===== src/rtl/uart_core.sv =====
// uart_core: 8N1 UART with an 8-bit register port for a bus master.
// Ports: clk_i/arst_n_i clock and async active-low reset;
//   avms_address_i/read_i/write_i/writedata_i/readdata_o register port;
//   uart_txd_o/uart_rxd_i serial pins; IRQ_event high while a byte is unread.
module uart_core #(
    parameter int CLK_FREQ  = 100_000_000,
    parameter int BAUD_RATE = 115_200
) (
    input  logic       clk_i,
    input  logic       arst_n_i,
    input  logic [3:0] avms_address_i,
    input  logic       avms_read_i,
    input  logic       avms_write_i,
    input  logic [7:0] avms_writedata_i,
    output logic [7:0] avms_readdata_o,
    output logic       uart_txd_o,
    input  logic       uart_rxd_i,
    output logic       IRQ_event
);

    localparam int DIV = CLK_FREQ / BAUD_RATE;
    localparam int CW  = $clog2(DIV + 1);
    localparam logic [CW-1:0] BIT_LAST  = CW'(DIV - 1);
    localparam logic [CW-1:0] HALF_LAST = CW'(DIV / 2 - 1);

    typedef enum logic [1:0] {
        IDLE,
        START,
        DATA,
        STOP
    } state_t;

    // ---------------- bus decode ----------------
    logic tx_ready;
    logic wr_tx;
    logic rd_rx;

    // ---------------- transmitter ----------------
    state_t          tx_state, tx_state_n;
    logic [CW-1:0]   tx_cnt, tx_cnt_n;
    logic [2:0]      tx_idx, tx_idx_n;
    logic [7:0]      tx_shift, tx_shift_n;
    logic            tx_line_n;

    assign tx_ready = (tx_state == IDLE);
    assign wr_tx    = avms_write_i && (avms_address_i == 4'h0) && tx_ready;
    assign rd_rx    = avms_read_i && (avms_address_i == 4'h2);

    always_comb begin
        tx_state_n = tx_state;
        tx_cnt_n   = tx_cnt + CW'(1);
        tx_idx_n   = tx_idx;
        tx_shift_n = tx_shift;
        unique case (tx_state)
            IDLE: begin
                tx_cnt_n = '0;
                if (wr_tx) begin
                    tx_state_n = START;
                    tx_shift_n = avms_writedata_i;
                end
            end
            START: begin
                if (tx_cnt == BIT_LAST) begin
                    tx_cnt_n   = '0;
                    tx_idx_n   = '0;
                    tx_state_n = DATA;
                end
            end
            DATA: begin
                if (tx_cnt == BIT_LAST) begin
                    tx_cnt_n   = '0;
                    tx_shift_n = {1'b0, tx_shift[7:1]};
                    if (tx_idx == 3'd7) tx_state_n = STOP;
                    else                tx_idx_n   = tx_idx + 3'd1;
                end
            end
            STOP: begin
                if (tx_cnt == BIT_LAST) begin
                    tx_cnt_n   = '0;
                    tx_state_n = IDLE;
                end
            end
            default: tx_state_n = IDLE;
        endcase
        // Line level is registered from the next state so the
        // pin changes on the same edge the state does.
        case (tx_state_n)
            START:   tx_line_n = 1'b0;
            DATA:    tx_line_n = tx_shift_n[0];
            default: tx_line_n = 1'b1;
        endcase
    end

    always_ff @(posedge clk_i or negedge arst_n_i) begin
        if (!arst_n_i) begin
            tx_state   <= IDLE;
            tx_cnt     <= '0;
            tx_idx     <= '0;
            tx_shift   <= '0;
            uart_txd_o <= 1'b1;
        end else begin
            tx_state   <= tx_state_n;
            tx_cnt     <= tx_cnt_n;
            tx_idx     <= tx_idx_n;
            tx_shift   <= tx_shift_n;
            uart_txd_o <= tx_line_n;
        end
    end

    // ---------------- receiver ----------------
    logic            rx_meta, rx_sync;
    state_t          rx_state, rx_state_n;
    logic [CW-1:0]   rx_cnt, rx_cnt_n;
    logic [2:0]      rx_idx, rx_idx_n;
    logic [7:0]      rx_shift, rx_shift_n;
    logic            rx_done, rx_ferr;

    always_comb begin
        rx_state_n = rx_state;
        rx_cnt_n   = rx_cnt + CW'(1);
        rx_idx_n   = rx_idx;
        rx_shift_n = rx_shift;
        rx_done    = 1'b0;
        rx_ferr    = 1'b0;
        unique case (rx_state)
            IDLE: begin
                rx_cnt_n = '0;
                if (!rx_sync) rx_state_n = START;
            end
            START: begin
                // Mid-start check; a line back high was only a glitch.
                if (rx_cnt == HALF_LAST) begin
                    rx_cnt_n = '0;
                    if (rx_sync) begin
                        rx_state_n = IDLE;
                    end else begin
                        rx_idx_n   = '0;
                        rx_state_n = DATA;
                    end
                end
            end
            DATA: begin
                if (rx_cnt == BIT_LAST) begin
                    rx_cnt_n   = '0;
                    rx_shift_n = {rx_sync, rx_shift[7:1]};
                    if (rx_idx == 3'd7) rx_state_n = STOP;
                    else                rx_idx_n   = rx_idx + 3'd1;
                end
            end
            STOP: begin
                if (rx_cnt == BIT_LAST) begin
                    rx_cnt_n   = '0;
                    rx_state_n = IDLE;
                    rx_done    = rx_sync;
                    rx_ferr    = !rx_sync;
                end
            end
            default: rx_state_n = IDLE;
        endcase
    end

    always_ff @(posedge clk_i or negedge arst_n_i) begin
        if (!arst_n_i) begin
            rx_meta  <= 1'b1;
            rx_sync  <= 1'b1;
            rx_state <= IDLE;
            rx_cnt   <= '0;
            rx_idx   <= '0;
            rx_shift <= '0;
        end else begin
            rx_meta  <= uart_rxd_i;
            rx_sync  <= rx_meta;
            rx_state <= rx_state_n;
            rx_cnt   <= rx_cnt_n;
            rx_idx   <= rx_idx_n;
            rx_shift <= rx_shift_n;
        end
    end

    // ---------------- registers ----------------
    logic [7:0] rx_data;
    logic       rx_valid;
    logic       overrun;
    logic       frame_err;

    assign IRQ_event = rx_valid;

    always_ff @(posedge clk_i or negedge arst_n_i) begin
        if (!arst_n_i) begin
            rx_data         <= '0;
            rx_valid        <= 1'b0;
            overrun         <= 1'b0;
            frame_err       <= 1'b0;
            avms_readdata_o <= '0;
        end else begin
            if (avms_read_i) begin
                case (avms_address_i)
                    4'h1: avms_readdata_o <= {4'b0, frame_err, overrun,
                                              rx_valid, tx_ready};
                    4'h2: avms_readdata_o <= rx_data;
                    default: avms_readdata_o <= '0;
                endcase
            end
            if (rd_rx) begin
                rx_valid  <= 1'b0;
                overrun   <= 1'b0;
                frame_err <= 1'b0;
            end
            // A read on the completion edge consumed the old byte,
            // so the new one is not counted as an overrun.
            if (rx_done) begin
                rx_data  <= rx_shift_n;
                rx_valid <= 1'b1;
                if (rx_valid && !rd_rx) overrun <= 1'b1;
            end
            if (rx_ferr) frame_err <= 1'b1;
        end
    end

endmodule


===== config.mk =====
export PLATFORM = asap7
export DESIGN_NAME = uart_core
export DESIGN_NICKNAME = d
export VERILOG_FILES = /design/src/rtl/uart_core.sv
export SDC_FILE = /design/constraint.sdc
export NUM_CORES = 1
export LEC_CHECK = 0
export BUFFER_PORTS_ARGS = -buffer_cell BUFx2_ASAP7_75t_R
export CAP_MARGIN = 15
export CORE_UTILIZATION = 35
export CORNER = TC
export DETAILED_ROUTE_END_ITERATION = 16
export SETUP_SLACK_MARGIN = 15.0
export SLEW_MARGIN = 15
export SYNTH_ARGS = -nofsm -noshare
export SYNTH_HDL_FRONTEND = slang
export SYNTH_SLANG_ARGS = --single-unit

===== constraint.sdc =====
# times in ps, capacitances in fF
create_clock -name clk_i -period 550 [get_ports clk_i]
set_clock_uncertainty 10 [all_clocks]
set_input_delay 82.5 -clock clk_i [delete_from_list [all_inputs] [get_ports clk_i]]
set_output_delay 82.5 -clock clk_i [all_outputs]
set_load 5 [all_outputs]

==> reports/qor.txt, run 1 <==
Worst-Margin Slew -> 185 ps
Multi-input logic area -> 21.5 µm²
Die Wd -> 14.0 µm
Total of max-cap violations -> 0
First-pass GRT wire length -> 1410 µm
Final Non-Filler Cells -> 504
Post-DP HPWL -> 591 µm
Fin area -> 58.5 µm²
DR iter-0 viols -> 71
CTS buffer count -> 9
Mapped cell area -> 50.7 µm²
Post_cts resized -> 0
Worst-path clk slew -> 24 ps
Initial Utilization -> 35.6%
Wl on M2 -> 350 µm
Synth Register Bits -> 68
CTS sink cnt -> 68
CTS tree -> done
Syn-to-layout area delta -> 15.3%
Vias in the first global route -> 3052
Fill cells -> 707
DRT antenna net count -> 0
Root Driver -> BUFx4
Status -> finished, final reports clean
Bufs on Longest Clock Path -> 2
Row count -> 44
Final Cycle Share -> 58.6%
Post-Place Cells -> 488
Layout cell share with drive strength beyond 1 -> 20.4%
Min cycle time layout -> 322 ps
Commonest non-fill, non-tap cells in the layout -> 68 x DFFASRHQNx1, 68 x TIEHIx1, 41 x INVx1
Ys flop type -> DFFASRHQNx1
Critical Path RT -> 599 ps
Final hold vios -> 0
Cells after synthesis -> 322
M3 WL -> 405 µm
HP Class -> input pin to flop
Worst Setup End Kind -> flop
M4 wire len -> 57 µm
Count of final max-slew check failures -> 0
Register area share after synthesis -> 50.9%
GPL Wtd Cong -> 0.531
Chip Height -> 14.0 µm
First drt pass iteration count -> 4
# nets final -> 428
Final WL -> 841 µm
Power Dens Cells -> 4520 nW/µm²
Overall Power -> 0.000264 W
Register area -> 25.8 µm²
CTS hold repair buffers -> 0
RSZ-0062 raised after global routing -> false
Fmax -> 3100 MHz
Io pins -> 27
DR vias -> 3320
Worst-path maximum fanout -> 12
Post-placement cell area -> 56.6 µm²
Drt via density -> 6.59
Largest net degree at the start of global routing -> 39
Final setup fails -> 0
Total track usage -> 5.57%
H-tree depth -> 3
CP Launch Type -> flop
Setup TNS -> 0 ps
Post-synthesis async set-or-reset flop share -> 100%
Die ar. -> 197 µm²
CP Class -> flop to flop
Routed len/inst -> 1.67 µm
Worst skew pair latency -> 64 ps
Number of buffer cells added on primary ports -> 26
Relative max-transition margin -> 42.1%
Diodes inserted -> 0
Pleak -> 38.2 nW
Netlist cell types -> 36
Max VDD drop -> 0.000954 V
Core area -> 142 µm²
Grt ovf -> 0
Arrival @ worst endpoint -> 371 ps
Post-route DRC violation count -> 0
Warnings, synthesis -> 1
Setup bufs post-CTS -> 0
Avg Cell Area, Syn -> 0.157 µm²
Hold WS -> 7.24 ps
-- state kept, by name, summed over array words and instances (netlist names) --
register,flops
rx_cnt,10
tx_cnt,10
avms_readdata_o,8
rx_data,8
rx_shift,8
tx_shift,8
rx_idx,3
tx_idx,3
rx_state,2
tx_state,2
IRQ_event,1
frame_err,1
overrun,1
rx_meta,1
rx_sync,1
uart_txd_o,1
-- metrics by stage --
| step | utilization (%) | worst slack (ps) |
|---|---|---|
| after CTS | 41.0 | 226 |
| final | 41.0 | 228 |
| after detailed placement | 39.7 | 230 |
| after floorplan | - | 250 |
| after global placement | 39.7 | 233 |
| after global routing | 41.0 | 220 |
-- metal layers --
metal	global-route usage (%)	share of wire, %	up-vias
M7	0	0	-
M6	0	0	0
M5	2.63	3.2	0
M4	1.38	6.8	27
M3	10.5	48	151
M2	12.9	42	1895
M1	-	-	1247
-- cells in the mapped netlist, types with 6 or more instances --
cell type,n,share of area [%]
AO221x1,6,1.7
OR2x2,7,1.2
OAI22x1,8,2.3
DFFASRHQNx1,68,51
AOI21x1,11,2.5
OR3x1,17,2.9
OR5x1,13,3.0
NAND2x1,22,3.8
AND3x1,22,3.8
AND2x2,12,2.1
INVx1,41,3.5
AO21x1,6,1.0
NOR2x1,10,1.7
BUFx2,8,1.2
OAI21x1,16,3.7
-- where the power goes --
group / internal (W) / total [W] / switching, W
combinational: 0.0000198 / 0.0000427 / 0.0000229
clock: 0.0000414 / 0.000101 / 0.0000595
sequential: 0.000108 / 0.000120 / 0.0000120
total: 0.000170 / 0.000264 / 0.0000945
-- cells by family after synthesis --
| logic type | count (synthesis) | synth area share, % |
|---|---|---|
| xor gates and xnor gates | 5 | 1.61 |
| other | 1 | 0.0863 |
| and+or+nand+nor | 123 | 23.4 |
| DFF | 68 | 50.9 |
| buffers and inverters | 57 | 6.65 |
| AOI/OAI and AO/OA | 68 | 17.4 |
-- worst max-delay path, cell delays in order, from the launching register on --
cell         delay [ps]
DFFASRHQNx1          91
AND2x2               33
AND5x1               75
AO31x2               59
NOR2x1               15
AO221x1              32
-- worst paths after layout --
kind	startpoint	end	slack [ps]	cells after the start
worst max register to register	tx_state[0]$_DFF_PN0_	tx_shift[5]$_DFFE_PN0P_	228	5
worst min register to register	rx_meta$_DFF_PN1_	rx_sync$_DFF_PN1_	33	1
worst min-delay path	uart_rxd_i	rx_meta$_DFF_PN1_	7	1
min in group asynchronous	arst_n_i	rx_idx[2]$_DFFE_PN0P_	35	1
worst max-delay path	tx_state[0]$_DFF_PN0_	tx_shift[5]$_DFFE_PN0P_	228	5
max in group asynchronous	arst_n_i	avms_readdata_o[0]$_DFFE_PN0P_	381	2
-- layout make-up --
class	instances	share of cell area (%)
Clock buffer	10	1.87
Clock inverter	6	1.32
Inverter	41	3.07
Multi-Input combinational cell	196	36.8
Sequential cell	68	44.1
Tap cell	88	4.39
Tie cell	68	5.09
Timing Repair Buffer	27	3.39
(Power assumes the default switching activity.)
==> run 2: changes to the inputs <==
Clock period 550 ps to 300 ps, I/O delays scaled along.
==> run 2 against run 1 <==
Sequential power rose by 79%. Non-clock buffer count rose by 46. Clock power rose by 90%. Critical path type unchanged. Critical endpoint is now uart_txd_o$_DFF_PN1_. Largest cell class unchanged. Highest routed layer unchanged.
==> reports/qor.txt, run 2 (same netlist as run 1, synthesis figures left out) <==
Row count -> 44 (unchanged)
Register area -> 25.8 µm² (unchanged)
Multi-input logic area -> 21.6 µm² (was 21.5 µm²)
First-pass GRT wire length -> 1560 µm (was 1410 µm)
Final setup fails -> 0 (unchanged)
Layout cell share with drive strength beyond 1 -> 28.8% (was 20.4%)
Fmax -> 3550 MHz (was 3100 MHz)
M3 WL -> 462 µm (was 405 µm)
Post-DP HPWL -> 697 µm (was 591 µm)
Worst skew pair latency -> 63 ps (was 64 ps)
Fill cells -> 732 (was 707)
Worst-Margin Slew -> 148 ps (was 185 ps)
Worst Setup End Kind -> flop (unchanged)
Chip Height -> 14.0 µm (unchanged)
Relative max-transition margin -> 53.9% (was 42.1%)
RSZ-0062 raised after global routing -> true (was false)
Number of buffer cells added on primary ports -> 26 (unchanged)
First drt pass iteration count -> 4 (unchanged)
Critical Path RT -> 335 ps (was 599 ps)
Pleak -> 46.3 nW (was 38.2 nW)
DRT antenna net count -> 0 (unchanged)
M4 wire len -> 58 µm (was 57 µm)
Wl on M2 -> 391 µm (was 350 µm)
Worst-path clk slew -> 24 ps (about the same)
Arrival @ worst endpoint -> 317 ps (was 371 ps)
Final Cycle Share -> 94.0% (was 58.6%)
Power Dens Cells -> 8100 nW/µm² (was 4520 nW/µm²)
Total track usage -> 6.13% (was 5.57%)
Min cycle time layout -> 282 ps (was 322 ps)
Vias in the first global route -> 3287 (was 3052)
Largest net degree at the start of global routing -> 32 (was 39)
Die ar. -> 197 µm² (unchanged)
Setup TNS -> 0 ps (unchanged)
HP Class -> input pin to flop (unchanged)
Status -> finished, final reports clean (unchanged)
CTS buffer count -> 9 (unchanged)
Worst-path maximum fanout -> 8 (was 12)
Final WL -> 937 µm (was 841 µm)
Drt via density -> 6.48 (was 6.59)
Die Wd -> 14.0 µm (unchanged)
Initial Utilization -> 35.6% (unchanged)
Largest registers -> rx_cnt x10, tx_cnt x10 (unchanged)
Final hold vios -> 0 (unchanged)
Syn-to-layout area delta -> 23.2% (was 15.3%)
Total of max-cap violations -> 0 (unchanged)
Core area -> 142 µm² (unchanged)
Commonest non-fill, non-tap cells in the layout -> 68 x DFFASRHQNx1, 68 x TIEHIx1, 41 x INVx1 (unchanged)
Bufs on Longest Clock Path -> 2 (unchanged)
Post-route DRC violation count -> 0 (unchanged)
DR vias -> 3565 (was 3320)
Hold WS -> 4.21 ps (was 7.24 ps)
Io pins -> 27 (unchanged)
CTS sink cnt -> 68 (unchanged)
CTS tree -> done (unchanged)
Diodes inserted -> 0 (unchanged)
CP Class -> flop to flop (unchanged)
Max VDD drop -> 0.00227 V (was 0.000954 V)
CP Launch Type -> flop (unchanged)
Routed len/inst -> 1.70 µm (was 1.67 µm)
Grt ovf -> 0 (unchanged)
Count of final max-slew check failures -> 0 (unchanged)
DR iter-0 viols -> 87 (was 71)
Root Driver -> BUFx4 (unchanged)
# nets final -> 474 (was 428)
H-tree depth -> 3 (unchanged)
GPL Wtd Cong -> 0.540 (was 0.531)
-- run 2: changes by cell type in the layout (fill, tap and decap cells not counted), moves of 2 or more --
cell,change
BUFx2,+11
BUFx3,+34
INVx5,+2
BUFx6f,+2
-- run 2: layer usage --
| layer | up-vias | track usage [%] | share of wire (%) |
|---|---|---|---|
| M3 | 143 | 11.7 | 49 |
| M7 | - | 0 | 0 |
| M2 | 2052 | 14.4 | 42 |
| M5 | 0 | 2.31 | 2.6 |
| M4 | 30 | 1.63 | 6.2 |
| M1 | 1340 | - | - |
| M6 | 0 | 0 | 0 |
-- run 2: power by group --
group          internal (W)  switching, W
registers          0.000199     0.0000165
logic             0.0000463     0.0000518
clock network     0.0000893      0.000103
total              0.000334      0.000171
-- run 2: final timing paths --
check,depth (start not counted),end,slack [ps],from
worst min-delay path,4,tx_shift[0]$_DFF_PN0_,4,avms_writedata_i[0]
min in group asynchronous,2,avms_readdata_o[2]$_DFFE_PN0P_,8,arst_n_i
worst max register to register,5,uart_txd_o$_DFF_PN1_,18,tx_cnt[0]$_DFF_PN0_
worst min register to register,1,rx_sync$_DFF_PN1_,37,rx_meta$_DFF_PN1_
worst max-delay path,5,uart_txd_o$_DFF_PN1_,18,tx_cnt[0]$_DFF_PN0_
max in group asynchronous,3,rx_cnt[4]$_DFF_PN0_,181,arst_n_i
-- run 2: per-stage QoR --
stage	total power (W)	setup slack, ps	utilization (%)	instances	area [µm²]
after global placement	0.000313	13.9	41.6	516	59.2
after CTS	0.000507	17.3	43.5	545	62.0
after detailed placement	0.000314	9.17	41.6	516	59.2
after floorplan	0.000289	4.23	-	389	53.8
after global routing	0.000524	13.9	43.8	550	62.4
final	0.000506	18.0	43.8	550	62.4
-- run 2: timing repair --
action / in CTS / in global routing
endpoints found under the setup margin: 12 / 8
pin swaps: 1 / 3
hold buffers: 10 / 0
resized for setup: 2 / 0
hold endpoints to repair: 34 / 0
setup buffers: 3 / 5
-- run 2: critical path: stages, from the launching register on --
cell,delay [ps]
DFFASRHQNx1,68
OR3x1,39
OR3x2,48
OR4x1,44
OA211x2,39
AOI22x1,14
-- run 2: final cells by class --
cell class / count / area share [%]
Clock buffer: 12 / 2.20
Clock inverter: 4 / 0.607
Inverter: 41 / 2.87
Multi-Input combinational cell: 196 / 34.6
Sequential cell: 68 / 41.3
Tap cell: 88 / 4.11
Tie cell: 68 / 4.77
Timing Repair Buffer: 73 / 9.58
==> run 3: changes to the inputs <==
Settings changed: MAX_ROUTING_LAYER from default to M5.
==> run 3 against run 2 <==
Routed wire length is 2.7% higher. Power up 5.6%. Fmax fell by 0.78%. Combinational power rose by 4%. Count of clock-buffer cells in the layout rose by 1. Critical endpoint unchanged. Highest routed layer unchanged.
==> reports/qor.txt, run 3 (same netlist as run 1, synthesis figures left out) <==
Power Dens Cells -> 8460 nW/µm² (was 8100 nW/µm²)
WP depth -> 5 (unchanged)
DR iter-0 viols -> 95 (was 87)
Register area -> 25.8 µm² (unchanged)
R2R setup slack -> 16 ps (was 18 ps)
Fill cells -> 697 (was 732)
Fmax -> 3520 MHz (was 3550 MHz)
Routed len/inst -> 1.74 µm (was 1.70 µm)
Final WL -> 962 µm (was 937 µm)
Largest registers -> rx_cnt x10, tx_cnt x10 (unchanged)
Chip Height -> 14.0 µm (unchanged)
Row count -> 44 (unchanged)
Critical Path RT -> 335 ps (about the same)
Post-route DRC violation count -> 0 (unchanged)
Slowest-stage cell, CP -> DFFASRHQNx1 (unchanged)
R2R Path End -> uart_txd_o$_DFF_PN1_ (unchanged)
Count of final max-slew check failures -> 0 (unchanged)
Comb pwr share -> 19.1% (was 19.4%)
Bufs on Longest Clock Path -> 2 (unchanged)
Worst-path maximum fanout -> 8 (unchanged)
Crit path from -> tx_cnt[5]$_DFF_PN0_ (was tx_cnt[0]$_DFF_PN0_)
Crit-path leading delay family -> simple AND/OR/NAND/NOR gates (unchanged)
Final hold vios -> 0 (unchanged)
DRT antenna net count -> 0 (unchanged)
Crit Reg-Reg Startpoint -> tx_cnt[5]$_DFF_PN0_ (was tx_cnt[0]$_DFF_PN0_)
Crit path buf inv count -> 0 (unchanged)
GPL Wtd Cong -> 0.575 (was 0.540)
Vias in the first global route -> 3322 (was 3287)
Worst-path clk slew -> 24 ps (about the same)
Initial Utilization -> 35.6% (unchanged)
Final Cycle Share -> 94.7% (was 94.0%)
Multi-input logic area -> 21.7 µm² (was 21.6 µm²)
Power share of the sequential group -> 40.3% (was 42.6%)
Total track usage -> 8.20% (was 6.13%)
Die Wd -> 14.0 µm (unchanged)
Number of buffer cells added on primary ports -> 26 (unchanged)
Worst Setup End Kind -> flop (unchanged)
Status -> finished, final reports clean (unchanged)
First drt pass iteration count -> 4 (unchanged)
CTS sink cnt -> 68 (unchanged)
First-pass GRT wire length -> 1600 µm (was 1560 µm)
Largest net degree at the start of global routing -> 32 (unchanged)
CTS buffer count -> 9 (unchanged)
Core area -> 142 µm² (unchanged)
Worst skew pair latency -> 63 ps (about the same)
CP Class -> flop to flop (unchanged)
Worst-Margin Slew -> 156 ps (was 148 ps)
Reg2reg path depth -> 5 (unchanged)
HP Class -> input pin to flop (unchanged)
Int Pwr -> 0.000362 W (was 0.000334 W)
RSZ-0062 raised after global routing -> true (unchanged)
Pleak -> 47.5 nW (was 46.3 nW)
Diodes inserted -> 0 (unchanged)
Max VDD drop -> 0.00242 V (was 0.00227 V)
Sw frac -> 32.1% (was 33.9%)
Grt ovf -> 0 (unchanged)
DR vias -> 3516 (was 3565)
CP max stage delay -> 64 ps (was 68 ps)
Critical Path Sink -> uart_txd_o$_DFF_PN1_ (unchanged)
Syn-to-layout area delta -> 24.5% (was 23.2%)
Net Sw Power -> 0.000172 W (was 0.000171 W)
Overall Power -> 0.000534 W (was 0.000506 W)
H-tree depth -> 3 (unchanged)
Layout cell share with drive strength beyond 1 -> 29.5% (was 28.8%)
Io pins -> 27 (unchanged)
Setup TNS -> 0 ps (unchanged)
# nets final -> 477 (was 474)
Final setup fails -> 0 (unchanged)
Min cycle time layout -> 284 ps (was 282 ps)
Crit path cell chain -> OR3x1 -> OR3x2 -> OR4x1 -> OA211x2 -> AOI22x1 (unchanged)
Drt via density -> 6.36 (was 6.48)
CP Launch Type -> flop (unchanged)
Total of max-cap violations -> 0 (unchanged)
Relative max-transition margin -> 51.3% (was 53.9%)
Clk pwr share -> 40.7% (was 38.0%)
Post-DP HPWL -> 701 µm (was 697 µm)
Commonest non-fill, non-tap cells in the layout -> 68 x DFFASRHQNx1, 68 x TIEHIx1, 41 x INVx1 (unchanged)
Die ar. -> 197 µm² (unchanged)
Root Driver -> BUFx4 (unchanged)
CTS tree -> done (unchanged)
Arrival @ worst endpoint -> 319 ps (was 317 ps)
-- run 3: stage by stage --
step / instances / cell area [µm²] / utilization (%) / hold slack (ps) / setup slack, ps
finish: 553 / 63.1 / 44.3 / 4.64 / 15.8
floorplan: 389 / 53.8 / - / 8.33 / 4.23
detailed placement: 516 / 59.2 / 41.6 / 40.2 / 9.28
global route: 553 / 63.1 / 44.3 / 1.28 / 10.1
CTS: 544 / 62.2 / 43.6 / 1.17 / 10.5
global placement: 516 / 59.2 / 41.6 / 37.1 / 13.9
-- run 3: final cells by class --
class                      count  area share [%]
sequential                    68            40.9
multi-input combinational    197            34.4
timing repair buffer          75            9.91
tie                           68            4.71
tap                           88            4.07
inverter                      41            2.84
clock buffer                  13            2.75
clock inverter                 3           0.439
-- run 3: tightest hold or removal path, stage by stage --
cell,delay [ps]
BUFx2,15
BUFx3,24
OAI22x1,10
-- run 3: worst min-delay path by stage --
| stage | startpoint | endpoint | cells past startpoint |
|---|---|---|---|
| floorplan | arst_n_i | rx_meta$_DFF_PN1_ | 0 |
| global placement | rx_meta$_DFF_PN1_ | rx_sync$_DFF_PN1_ | 1 |
| detailed placement | rx_meta$_DFF_PN1_ | rx_sync$_DFF_PN1_ | 1 |
| CTS | avms_writedata_i[0] | tx_shift[0]$_DFF_PN0_ | 4 |
| global route | avms_read_i | avms_readdata_o[4]$_DFFE_PN0P_ | 3 |
| finish | avms_read_i | avms_readdata_o[5]$_DFFE_PN0P_ | 3 |
-- run 3: timing repair --
action	4_1_cts	5_1_grt
pin swaps	0	18
gates resized for setup	2	3
setup buffers	2	7
gates cloned	0	1
hold buffers	10	1
endpoints found under the setup margin	11	17
hold endpoints to repair	34	1
-- run 3: metal layers --
layer,GRT usage (%),routed length [µm],up-vias
M7,-,0,-
M6,-,0,0
M5,2.31,25,0
M4,1.91,60,30
M3,12.0,469,147
M2,14.7,407,1991
M1,-,-,1348
-- run 3: power by group through the flow --
stage          sequential [W]  combinational [W]  clock [W]
3_3_place_gp         0.000221          0.0000921          0
2_1_floorplan        0.000220          0.0000688          0
6_report             0.000215           0.000102   0.000217
5_1_grt              0.000216           0.000108   0.000229
3_5_place_dp         0.000221          0.0000934          0
4_1_cts              0.000216          0.0000959   0.000221
